<file path="config.mk">
export PLATFORM = ihp-sg13g2
export DESIGN_NAME = sum_accum
export DESIGN_NICKNAME = d
export VERILOG_FILES = /design/src/rtl/sum_accum.sv
export SDC_FILE = /design/constraint.sdc
export NUM_CORES = 1
export LEC_CHECK = 0
export BUFFER_PORTS_ARGS = -buffer_cell sg13g2_buf_2
export CAP_MARGIN = 20
export CELL_PAD_IN_SITES_DETAIL_PLACEMENT = 0
export CELL_PAD_IN_SITES_GLOBAL_PLACEMENT = 2
export CORE_UTILIZATION = 37
export DETAILED_ROUTE_END_ITERATION = 12
export PLACE_DENSITY_LB_ADDON = 0.1
export SKIP_CTS_REPAIR_TIMING = 1
export SLEW_MARGIN = 5
export SYNTH_ARGS = -nofsm -noshare
export SYNTH_HDL_FRONTEND = slang
export SYNTH_SLANG_ARGS = --single-unit
</file>
<file path="constraint.sdc">
create_clock -name clk -period 1.7 [get_ports clk]
set_clock_uncertainty 0.2 [all_clocks]
set_input_delay 0 -clock clk [delete_from_list [all_inputs] [get_ports clk]]
set_output_delay 0 -clock clk [all_outputs]
set_load 0.1 [all_outputs]
</file>
<file path="src/rtl/sum_accum.sv">
// Registered add / subtract / accumulate unit with status flags, a saturating
// sample counter and a block-done pulse every N accumulations.
module sum_accum #(
  parameter int unsigned W    = 4,
  parameter int unsigned ACCW = 8,
  parameter int unsigned CNTW = 8,
  parameter int unsigned N    = 4
) (
  input  logic            clk,
  input  logic            rst_n,
  input  logic            ena,
  input  logic            in_valid,
  input  logic [W-1:0]    op_a,
  input  logic [W-1:0]    op_b,
  input  logic [1:0]      mode,
  input  logic            sat_en,
  output logic            out_valid,
  output logic [ACCW-1:0] result,
  output logic [2:0]      flags,
  output logic [CNTW-1:0] count,
  output logic            block_done
);

  typedef enum logic [1:0] {
    MODE_ADD = 2'b00,
    MODE_SUB = 2'b01,
    MODE_ACC = 2'b10,
    MODE_CLR = 2'b11
  } mode_e;

  localparam logic [CNTW-1:0] CNT_MAX  = '1;
  localparam logic [CNTW-1:0] CNT_ONE  = CNTW'(1);
  localparam logic [CNTW-1:0] BLK_LAST = CNTW'(N - 1);

  logic [ACCW-1:0] acc_q, acc_d;
  logic [ACCW-1:0] result_q, result_d;
  logic            ovf_q, ovf_d;
  logic            neg_q, neg_d;
  logic            carry_q, carry_d;
  logic [CNTW-1:0] count_q, count_d;
  logic [CNTW-1:0] blk_q, blk_d;
  logic            out_valid_q, out_valid_d;
  logic            block_done_q, block_done_d;

  logic            accept;
  mode_e           op;
  logic [W:0]      add_w;
  logic [W:0]      sub_w;
  logic [ACCW:0]   acc_sum;

  assign accept  = ena & in_valid;
  assign op      = mode_e'(mode);
  assign add_w   = {1'b0, op_a} + {1'b0, op_b};
  assign sub_w   = {1'b0, op_a} - {1'b0, op_b};
  assign acc_sum = {1'b0, acc_q} + (ACCW+1)'(op_a) + (ACCW+1)'(op_b);

  // blk_q tracks count modulo N so the block pulse needs no divider.
  always_comb begin
    // NOTE: every output of this block gets a default first, so no path can infer a latch.
    acc_d        = acc_q;
    result_d     = result_q;
    ovf_d        = ovf_q;
    neg_d        = neg_q;
    carry_d      = carry_q;
    count_d      = count_q;
    blk_d        = blk_q;
    out_valid_d  = 1'b0;
    block_done_d = 1'b0;

    if (accept) begin
      out_valid_d = 1'b1;
      unique case (op)
        MODE_ADD: begin
          result_d = ACCW'(add_w);
          carry_d  = add_w[W];
          neg_d    = 1'b0;
        end
        MODE_SUB: begin
          result_d = ACCW'($signed(sub_w));
          neg_d    = (op_a < op_b);
          carry_d  = 1'b0;
        end
        MODE_ACC: begin
          if (acc_sum[ACCW]) begin
            ovf_d = 1'b1;
            acc_d = sat_en ? '1 : acc_sum[ACCW-1:0];
          end else begin
            acc_d = acc_sum[ACCW-1:0];
          end
          result_d = acc_d;
          carry_d  = acc_sum[ACCW];
          neg_d    = 1'b0;
          // A saturated counter stops both counting and block pulses.
          if (count_q != CNT_MAX) begin
            count_d = count_q + CNT_ONE;
            if (blk_q == BLK_LAST) begin
              blk_d        = '0;
              block_done_d = 1'b1;
            end else begin
              blk_d = blk_q + CNT_ONE;
            end
          end
        end
        MODE_CLR: begin
          acc_d    = '0;
          result_d = '0;
          ovf_d    = 1'b0;
          neg_d    = 1'b0;
          carry_d  = 1'b0;
          count_d  = '0;
          blk_d    = '0;
        end
      endcase
    end
  end

  always_ff @(posedge clk or negedge rst_n) begin
    if (!rst_n) begin
      acc_q        <= '0;
      result_q     <= '0;
      ovf_q        <= 1'b0;
      neg_q        <= 1'b0;
      carry_q      <= 1'b0;
      count_q      <= '0;
      blk_q        <= '0;
      out_valid_q  <= 1'b0;
      block_done_q <= 1'b0;
    end else begin
      // NOTE: non-blocking updates so every register samples pre-edge values.
      acc_q        <= acc_d;
      result_q     <= result_d;
      ovf_q        <= ovf_d;
      neg_q        <= neg_d;
      carry_q      <= carry_d;
      count_q      <= count_d;
      blk_q        <= blk_d;
      out_valid_q  <= out_valid_d;
      block_done_q <= block_done_d;
    end
  end

  assign out_valid  = out_valid_q;
  assign result     = result_q;
  assign flags      = {ovf_q, neg_q, carry_q};
  assign count      = count_q;
  assign block_done = block_done_q;

endmodule

</file>
==> impl_results.rst, run 1 <==
.. list-table::
   :header-rows: 1

   * - Metric
     - Value
   * - Run status
     - complete, but fails checks
   * - Failing checks
     - hold timing
   * - Worst-case vdd ir drop
     - 7025 uV
   * - Clock share of power
     - 16.1%
   * - Share of cells above drive strength 1
     - 16.89%
   * - First-pass GRT wire length
     - 13.89 mm
   * - Area contributors post-synth
     - sg13g2_dfrbpq_1, sg13g2_o21ai_1, sg13g2_nand2_1
   * - Register area share after synthesis
     - 43.04%
   * - H-tree Lvls
     - 3
   * - Post-place instance area
     - 0.004685 mm2
   * - Number of DRC markers after the initial detailed-route iteration
     - 80
   * - Summed area of non-filler cells in the final layout
     - 0.005039 mm2
   * - Post-DP HPWL
     - 6.709 mm
   * - Mean post-synth cell area
     - 14.57 um2
   * - Clock latency on the worst-skew pair
     - 0.23 ns
   * - Final wirelength
     - 8.636 mm
   * - Initial antenna violation count
     - 0
   * - Total routing usage reported by global routing
     - 6.220%
   * - Most instantiated library cell after synthesis
     - sg13g2_dfrbpq_1
   * - Pins over their fanout limit
     - 0
   * - Endpoint arrival time on the critical path
     - 1.54 ns
   * - Summed negative setup slack over all endpoints
     - 0 ns
   * - Transition at the pin with the smallest max-transition slack
     - 0.2544 ns
   * - Die area
     - 0.02007 mm2
   * - Clock tree from TritonCTS
     - done
   * - RSZ-0062 raised after global routing
     - true
   * - Count of filler cells inserted in the layout
     - 691
   * - Remaining global-route overflow
     - 0
   * - Tcrit/Tclk final
     - 96.54%
   * - Yosys warns
     - 1
   * - Overall power consumption
     - 0.002703 W
   * - Count of buffers inserted at the top-level ports
     - 35
   * - Unique cell type count in the Yosys netlist
     - 26
   * - Fin nets
     - 384
   * - Final weighted congestion in routability-driven placement
     - 0.4700
   * - Int Power
     - 0.001857 W
   * - Area delta synth->final
     - 19.65%
   * - Sink Count
     - 37
   * - Achievable clock frequency
     - 609.3 MHz
   * - Critical path type
     - flip-flop to flip-flop
   * - Worst-case clock buffer depth
     - 2
   * - Syn Inst Count
     - 289
   * - Final max-slew violation count
     - 0
   * - Final critical-path required period
     - 1.641 ns
   * - Well Taps
     - 0
   * - Largest area contributor in the netlist
     - sg13g2_dfrbpq_1
   * - Required arrival time at the worst endpoint
     - 1.60 ns
   * - Share of the synthesized area in the top cell type
     - 43.04%
   * - # DRC
     - 0
   * - Clock tree root buffer cell
     - sg13g2_buf_4
   * - Diodes inserted
     - 0
   * - Std-Cell Rows
     - 27
   * - Max-cap violations
     - 0
   * - Number of nets in the synthesized netlist
     - 304
   * - Class of the most critical hold timing path
     - input pin to flip-flop
   * - Seq pwr share
     - 53.0%
   * - Least setup slack across all paths after layout
     - 0.05877 ns
   * - Count of boundary I/O pins
     - 36
   * - Via/cell ratio
     - 5.885
   * - Clock transition at the register clock pins on the worst setup and hold paths after CTS
     - 0.04 ns
   * - Router iterations before antenna repair
     - 4
   * - Leak Pwr
     - 378.5 nW
   * - Worst Hold Margin
     - -0.01729 ns
   * - Post-Synthesis Cell Area
     - 0.004211 mm2
   * - Antenna-violating nets left
     - 0
   * - Crit start category
     - flip-flop
   * - Flip-flop and latch count after synthesis
     - 37
   * - Horizontal die dimension
     - 141.7 um
   * - Number of buffers created by CTS
     - 9
   * - Sort of element at the end of the critical path
     - flip-flop
   * - Largest net degree at the start of global routing
     - 9
   * - Most used standard cells in the synthesized netlist
     - sg13g2_dfrbpq_1, sg13g2_o21ai_1, sg13g2_nand2_1
   * - Synth Flop Type
     - sg13g2_dfrbpq_1
   * - Floorplan Core Area
     - 0.01083 mm2
   * - Number of endpoints failing setup at the final stage
     - 0
   * - Slew headroom
     - 89.85%
   * - Switch Pwr
     - 0.0008451 W
   * - Place WS
     - 0.05519 ns
   * - Power density relative to cell area
     - 536.4 mW/mm2
   * - Critical-path maximum fanout
     - 8
   * - Fraction of power spent switching nets
     - 31.27%
   * - Average detailed-routed wire length per instance
     - 23.15 um
   * - Initial cell density of the core
     - 38.90%
   * - Vias in the first global route
     - 2317
   * - Share of total power in combinational logic
     - 30.8%
   * - Height of the die
     - 141.7 um
   * - Detailed-route via count
     - 2195
   * - Hold Violations, Final
     - 6
## per-layer routing
layer	GRT usage (%)	routed length, um	vias up
Metal1	-	-	1209
Metal2	14.67	4463	968
Metal3	10.64	4127	18
Metal4	0	45	0
Metal5	0	0	-
## layout make-up
cell class | instances | area [um2] | share of cell area [%]
multi-input cells | 224 | 2234 | 44.33
flip-flops and latches | 37 | 1829 | 36.30
repair buffers | 78 | 704.0 | 13.97
clock buffers | 12 | 152.4 | 3.025
inverters | 19 | 103.4 | 2.053
clock inverters | 3 | 16.33 | 0.3241
## cells by family (layout without fill, tap and decap cells)
logic type / count (synthesis) / after routing / synth area share (%)
AOI/OAI and AO/OA: 77 / 77 / 18.52
xor gates and xnor gates: 23 / 23 / 7.928
buffers and inverters: 28 / 112 / 4.180
DFF: 37 / 37 / 43.04
muxes: 3 / 3 / 1.293
and+or+nand+nor: 121 / 121 / 25.03
## power by group through the flow
stage	sequential, W	clock, W	combinational (W)
floorplan	0.00168	0	0.000365
finish	0.00143	0.000436	0.000833
global placement	0.00144	0	0.000799
detailed placement	0.00144	0	0.000798
global route	0.00144	0.000489	0.000902
CTS	0.00143	0.000450	0.000802
## path summary, 6_finish.rpt
| kind | startpoint | end | slack (ns) | cells after the start |
|---|---|---|---|---|
| min in group asynchronous | rst_n | acc_q[1]$_DFFE_PN0P_ | 0.19 | 2 |
| min reg2reg | acc_q[4]$_DFFE_PN0P_ | acc_q[4]$_DFFE_PN0P_ | 0.09 | 2 |
| max in group asynchronous | rst_n | result[4]$_DFFE_PN0P_ | 0.65 | 4 |
| max | acc_q[0]$_DFFE_PN0P_ | result[6]$_DFFE_PN0P_ | 0.06 | 8 |
| min | op_a[0] | result[0]$_DFFE_PN0P_ | -0.02 | 4 |
| max reg2reg | acc_q[0]$_DFFE_PN0P_ | result[6]$_DFFE_PN0P_ | 0.06 | 8 |
## sequential cells by signal, indices dropped and copies added, names as in the netlist
name        flops
ovf_q           1
acc_q           8
block_done      1
carry_q         1
blk_q           8
result          8
count           8
neg_q           1
out_valid       1
## stage by stage
step	hold slack [ns]	cells	util [%]
6_report	-0.01729	373	46.54
5_1_grt	0.006853	373	46.54
3_5_place_dp	0.05189	344	43.27
2_1_floorplan	-0.1030	289	-
4_1_cts	-0.1999	359	44.83
3_3_place_gp	0.04677	344	43.27
## cell usage in the layout (no fill, tap or decap), types with 8 or more instances in the layout
| cell | netlist | final |
|---|---|---|
| sg13g2_buf_2 | 0 | 41 |
| sg13g2_o21ai_1 | 34 | 34 |
| sg13g2_buf_1 | 8 | 33 |
| sg13g2_nand2_1 | 33 | 32 |
| sg13g2_nor2_1 | 29 | 29 |
| sg13g2_dfrbpq_1 | 37 | 28 |
| sg13g2_inv_1 | 19 | 22 |
| sg13g2_a21oi_1 | 20 | 20 |
| sg13g2_xnor2_1 | 12 | 12 |
| sg13g2_nand3_1 | 11 | 11 |
| sg13g2_xor2_1 | 11 | 11 |
| sg13g2_dfrbpq_2 | 0 | 9 |
| sg13g2_buf_4 | 1 | 9 |
| sg13g2_nor3_1 | 8 | 8 |
| sg13g2_a21o_1 | 8 | 8 |
| sg13g2_a22oi_1 | 8 | 8 |
## worst max-delay path, cell delays in order (launching register included)
cell and delay, ns:
sg13g2_dfrbpq_2 0.19, sg13g2_o21ai_1 0.15, sg13g2_nand4_1 0.20, sg13g2_nand3_1 0.10
sg13g2_a221oi_1 0.11, sg13g2_o21ai_1 0.14, sg13g2_buf_2 0.16, sg13g2_mux2_1 0.18
sg13g2_o21ai_1 0.07
(Power assumes the default switching activity.)
==> inputs of run 2 (changes only) <==
CORE_UTILIZATION = 38   (was 37)
CTS_BUF_LIST = sg13g2_buf_4   (was not set)
==> run 2 against run 1 <==
Effect of this change: combinational power grew 1%; non-clock buffer count grew 2; clock power shrank 3%; the run still ends with hold timing unresolved.
==> impl_results.rst, run 2 (synthesis gave the netlist of run 1 again) <==
.. list-table::
   :header-rows: 1

   * - Metric
     - Value
   * - Pins over their fanout limit
     - 0
   * - First-pass GRT wire length
     - 13.58 mm
   * - Sink Count
     - 37
   * - Detailed-route via count
     - 2238
   * - Share of cells above drive strength 1
     - 16.49%
   * - Clock share of power
     - 15.6%
   * - Height of the die
     - 140.3 um
   * - Die area
     - 0.01968 mm2
   * - Worst reg2reg path endpoint
     - acc_q[2]$_DFFE_PN0P_
   * - Class of the most critical hold timing path
     - input pin to flip-flop
   * - Number of endpoints failing setup at the final stage
     - 0
   * - Int Power
     - 0.001843 W
   * - Via/cell ratio
     - 5.952
   * - Slew headroom
     - 88.74%
   * - Achievable clock frequency
     - 609.0 MHz
   * - Total routing usage reported by global routing
     - 6.130%
   * - Flop2flop setup slack
     - 0.06 ns
   * - Clock tree root buffer cell
     - sg13g2_buf_4
   * - Switch Pwr
     - 0.0008535 W
   * - Overall power consumption
     - 0.002696 W
   * - Antenna-violating nets left
     - 0
   * - Count of boundary I/O pins
     - 36
   * - Clock latency on the worst-skew pair
     - 0.23 ns
   * - Post-DP HPWL
     - 6.738 mm
   * - Initial cell density of the core
     - 39.43%
   * - Diodes inserted
     - 0
   * - Largest net degree at the start of global routing
     - 9
   * - Critical path type
     - flip-flop to flip-flop
   * - Average detailed-routed wire length per instance
     - 23.44 um
   * - Fraction of power spent switching nets
     - 31.65%
   * - Crit path launch
     - acc_q[2]$_DFFE_PN0P_
   * - Fin nets
     - 386
   * - Initial antenna violation count
     - 0
   * - Run status
     - complete, but fails checks
   * - Top library cells by usage in the layout, fill and taps aside
     - sg13g2_buf_2, sg13g2_o21ai_1, sg13g2_buf_1, sg13g2_nand2_1
   * - Sort of element at the end of the critical path
     - flip-flop
   * - Final core area utilization
     - 47.43%
   * - Final weighted congestion in routability-driven placement
     - 0.4828
   * - Endpoint of the worst setup timing path
     - acc_q[2]$_DFFE_PN0P_
   * - Final wirelength
     - 8.814 mm
   * - # DRC
     - 0
   * - Kind of cell adding the most delay to the critical path
     - compound AO/OA/AOI/OAI gates
   * - Leak Pwr
     - 363.7 nW
   * - Vias in the first global route
     - 2308
   * - Peak per-stage delay on the critical path
     - 0.20 ns
   * - CP dominant cell by count
     - sg13g2_o21ai_1
   * - Final critical-path required period
     - 1.642 ns
   * - Horizontal die dimension
     - 140.3 um
   * - Router iterations before antenna repair
     - 5
   * - Most frequent standard cell in the layout excluding fill and tap cells
     - sg13g2_buf_2
   * - Max-cap violations
     - 0
   * - Transition at the pin with the smallest max-transition slack
     - 0.2824 ns
   * - Critical-path maximum fanout
     - 4
   * - RSZ-0062 raised after global routing
     - true
   * - Well Taps
     - 0
   * - Count of buffers inserted at the top-level ports
     - 35
   * - Number of DRC markers after the initial detailed-route iteration
     - 67
   * - Number of cells on the critical path
     - 9
   * - Hold Violations, Final
     - 2
   * - H-tree Lvls
     - 3
   * - Power density relative to cell area
     - 532.3 mW/mm2
   * - Worst-path cell chain
     - o21ai_1 -> and2_1 -> a221oi_1 -> or3_1 -> buf_1 -> o21ai_1 -> buf_2 -> a21oi_1 -> a21o_1
   * - Floorplan Core Area
     - 0.01068 mm2
   * - Worst-case vdd ir drop
     - 4133 uV
   * - Area delta synth->final
     - 20.29%
   * - Tcrit/Tclk final
     - 96.60%
   * - Summed area of non-filler cells in the final layout
     - 0.005066 mm2
   * - Remaining global-route overflow
     - 0
   * - Clock transition at the register clock pins on the worst setup and hold paths after CTS
     - 0.05 ns
   * - Post-place instance area
     - 0.004690 mm2
   * - Required arrival time at the worst endpoint
     - 1.61 ns
   * - Endpoint arrival time on the critical path
     - 1.55 ns
   * - Share of total power in combinational logic
     - 31.2%
   * - Least setup slack across all paths after layout
     - 0.05788 ns
   * - Clock tree from TritonCTS
     - done
   * - Seq pwr share
     - 53.2%
   * - Worst Hold Margin
     - -0.01075 ns
   * - Failing checks
     - hold timing
   * - Final max-slew violation count
     - 0
   * - Std-Cell Rows
     - 27
   * - Reg2reg start
     - acc_q[2]$_DFFE_PN0P_
   * - Number of buffers created by CTS
     - 9
   * - Place WS
     - 0.01464 ns
   * - Worst-case clock buffer depth
     - 2
   * - CP Buf/Inv Count
     - 2
   * - Crit start category
     - flip-flop
   * - Cell at the slowest stage of the critical path
     - sg13g2_dfrbpq_2
   * - Worst reg2reg path depth
     - 9
==> run 2: per-layer routing <==
layer	GRT usage, %	wire length [um]	vias up	share of wire [%]
Metal1	-	-	1214	-
Metal4	0	98	0	1.1
Metal2	14.18	4461	1001	51
Metal3	10.70	4254	23	48
Metal5	0	0	-	0
==> run 2: worst min-delay path by stage <==
stage / from / to / cells after the start
2_1_floorplan: rst_n / acc_q[0]$_DFFE_PN0P_ / 0
3_3_place_gp: rst_n / acc_q[1]$_DFFE_PN0P_ / 1
3_5_place_dp: rst_n / acc_q[1]$_DFFE_PN0P_ / 1
4_1_cts: rst_n / acc_q[1]$_DFFE_PN0P_ / 1
5_1_grt: op_b[3] / carry_q$_DFFE_PN0P_ / 5
6_report: op_b[0] / result[0]$_DFFE_PN0P_ / 4
==> run 2: tightest hold or removal path, stage by stage <==
cell,delay [ns]
sg13g2_buf_2,0.08
sg13g2_xor2_1,0.15
sg13g2_a22oi_1,0.09
sg13g2_nand2b_1,0.06
==> run 2: layout make-up <==
cell class / count / area, um2
fillers: 699 / 5614
multi-input cells: 224 / 2234
flip-flops and latches: 37 / 1827
repair buffers: 80 / 731.2
clock buffers: 9 / 130.6
inverters: 19 / 105.2
clock inverters: 7 / 38.10
==> run 2: through the flow <==
step                hold WS, ns  cells  setup TNS, ns
floorplan               -0.1030    289              0
global placement        0.05048    343              0
detailed placement      0.04598    343              0
CTS                     -0.2000    359      -0.005486
global route            0.01060    376        -0.1541
finish                 -0.01075    376              0
==> run 2: power by group through the flow <==
| stage | registers, W | logic, W | clock network, W |
|---|---|---|---|
| global route | 0.00145 | 0.000905 | 0.000468 |
| CTS | 0.00143 | 0.000808 | 0.000430 |
| global placement | 0.00144 | 0.000800 | 0 |
| finish | 0.00143 | 0.000842 | 0.000421 |
| floorplan | 0.00168 | 0.000365 | 0 |
| detailed placement | 0.00144 | 0.000805 | 0 |
==> inputs of run 3 (changes only) <==
CORE_ASPECT_RATIO = 1.75   (was not set)
==> run 3 against run 2 <==
Effect of this change: the flow still finishes with violations (hold timing); sequential share of layout area grew 0.30 points; routed wire length grew 6.1%; maximum frequency is 0.15% higher; setup slack better by 0.0024 ns; clock-buffer cell count unchanged; total power about the same; critical path type unchanged; largest cell class unchanged.
==> impl_results.rst, run 3 (synthesis gave the netlist of run 1 again) <==
.. list-table::
   :header-rows: 1

   * - Metric
     - Value
   * - Hold Violations, Final
     - 4
   * - Worst Hold Margin
     - -0.01614 ns
   * - Class of the most critical hold timing path
     - input pin to flip-flop
   * - Number of DRC markers after the initial detailed-route iteration
     - 99
   * - H-tree Lvls
     - 3
   * - Remaining global-route overflow
     - 0
   * - Endpoint arrival time on the critical path
     - 1.54 ns
   * - Total routing usage reported by global routing
     - 6.683%
   * - Vias in the first global route
     - 2229
   * - Max-cap violations
     - 0
   * - Top library cells by usage in the layout, fill and taps aside
     - sg13g2_buf_2, sg13g2_o21ai_1, sg13g2_nand2_1, sg13g2_buf_1
   * - Std-Cell Rows
     - 36
   * - Number of endpoints failing setup at the final stage
     - 0
   * - Clock tree from TritonCTS
     - done
   * - # DRC
     - 0
   * - Count of boundary I/O pins
     - 36
   * - Initial antenna violation count
     - 0
   * - Height of the die
     - 174.3 um
   * - Flop2flop setup slack
     - 0.06 ns
   * - Worst-case clock buffer depth
     - 2
   * - Failing checks
     - hold timing
   * - Area used by multi-input combinational logic
     - 0.002248 mm2
   * - Transition at the pin with the smallest max-transition slack
     - 0.3359 ns
   * - Leak Pwr
     - 371.9 nW
   * - First-pass GRT wire length
     - 14.59 mm
   * - Critical-path maximum fanout
     - 6
   * - Pins over their fanout limit
     - 0
   * - Final critical-path required period
     - 1.640 ns
   * - Horizontal die dimension
     - 114.6 um
   * - Area delta synth->final
     - 19.30%
   * - Die area
     - 0.01997 mm2
   * - Tcrit/Tclk final
     - 96.45%
   * - Clock transition at the register clock pins on the worst setup and hold paths after CTS
     - 0.05 ns
   * - Worst-case vdd ir drop
     - 6197 uV
   * - Final max-slew violation count
     - 0
   * - Fin nets
     - 381
   * - RSZ-0062 raised after global routing
     - true
   * - Seq. cell area
     - 0.001827 mm2
   * - Sink Count
     - 37
   * - Diodes inserted
     - 0
   * - Clock tree root buffer cell
     - sg13g2_buf_4
   * - Number of buffers created by CTS
     - 9
   * - Power density relative to cell area
     - 536.6 mW/mm2
   * - Post-place instance area
     - 0.004672 mm2
   * - Crit start category
     - flip-flop
   * - Router iterations before antenna repair
     - 4
   * - Count of buffers inserted at the top-level ports
     - 35
   * - Count of filler cells inserted in the layout
     - 715
   * - Achievable clock frequency
     - 609.9 MHz
   * - Slew headroom
     - 86.60%
   * - Initial cell density of the core
     - 39.07%
   * - Required arrival time at the worst endpoint
     - 1.60 ns
   * - Largest net degree at the start of global routing
     - 9
   * - Floorplan Core Area
     - 0.01078 mm2
   * - Most frequent standard cell in the layout excluding fill and tap cells
     - sg13g2_buf_2
   * - Critical path type
     - flip-flop to flip-flop
   * - Antenna-violating nets left
     - 0
   * - Sort of element at the end of the critical path
     - flip-flop
   * - Final weighted congestion in routability-driven placement
     - 0.4690
   * - Final wirelength
     - 9.349 mm
   * - Post-DP HPWL
     - 7.374 mm
   * - Average detailed-routed wire length per instance
     - 25.27 um
   * - Share of cells above drive strength 1
     - 16.49%
   * - Summed area of non-filler cells in the final layout
     - 0.005024 mm2
   * - Well Taps
     - 0
   * - Via/cell ratio
     - 6.051
   * - Clock latency on the worst-skew pair
     - 0.23 ns
   * - Final core area utilization
     - 46.62%
   * - Detailed-route via count
     - 2239
   * - Run status
     - complete, but fails checks
[run 3: cell count changes in the layout (fill, tap and decap cells not counted), moves of 2 or more]
cell / previous run / this run
sg13g2_a21oi_2: 0 / 3
sg13g2_nand2_1: 30 / 32
sg13g2_a21oi_1: 20 / 17
sg13g2_buf_2: 39 / 37
sg13g2_nand2_2: 3 / 1
sg13g2_buf_1: 33 / 30
[run 3: critical path, stage by stage (launching register included)]
cell and delay [ns]:
sg13g2_dfrbpq_2 0.21, sg13g2_o21ai_1 0.14, sg13g2_nand4_1 0.17, sg13g2_buf_1 0.12, sg13g2_nand4_1 0.05, sg13g2_nand4_1 0.22, sg13g2_xnor2_1 0.17, sg13g2_o21ai_1 0.16
sg13g2_o21ai_1 0.08
[run 3: cell type report]
class / count / area share [%]
multi-input cells: 224 / 44.75
clock inverters: 6 / 0.6501
clock buffers: 9 / 2.600
flip-flops and latches: 37 / 36.37
inverters: 19 / 2.059
repair buffers: 75 / 13.58
[run 3: per-stage QoR]
step                      cells  hold WS [ns]  TNS [ns]  setup slack (ns)  power [W]
after detailed placement    343     -0.006071         0           0.03649   0.002255
after global placement      343      -0.01077         0           0.06837   0.002252
after CTS                   358       -0.2519         0           0.01896   0.002680
after floorplan             289       -0.1030         0           0.02018   0.002046
after global routing        370      0.001578   -0.1036          -0.04000   0.002821
final                       370      -0.01614         0           0.06027   0.002696
[run 3: power breakdown]
part | switching (W) | internal (W) | total [W]
clock network | 0.000217 | 0.000205 | 0.000423
logic | 0.000574 | 0.000264 | 0.000838
registers | 0.0000693 | 0.00137 | 0.00143
total | 0.000861 | 0.00183 | 0.00270
[run 3: final timing paths]
check | from | cells after the start | to
hold / removal | op_b[3] | 5 | carry_q$_DFFE_PN0P_
hold reg to reg | acc_q[4]$_DFFE_PN0P_ | 2 | acc_q[4]$_DFFE_PN0P_
max in group asynchronous | rst_n | 4 | result[3]$_DFFE_PN0P_
setup / recovery | acc_q[1]$_DFFE_PN0P_ | 8 | acc_q[4]$_DFFE_PN0P_
min in group asynchronous | rst_n | 2 | count[6]$_DFFE_PN0P_
setup reg to reg | acc_q[1]$_DFFE_PN0P_ | 8 | acc_q[4]$_DFFE_PN0P_
[run 3: per-layer routing]
metal	vias to the layer above	wire, um	global-route usage (%)
Metal2	1007	5820	19.04
Metal1	1201	-	-
Metal4	0	161	0
Metal3	31	3366	8.618
Metal5	-	0	0
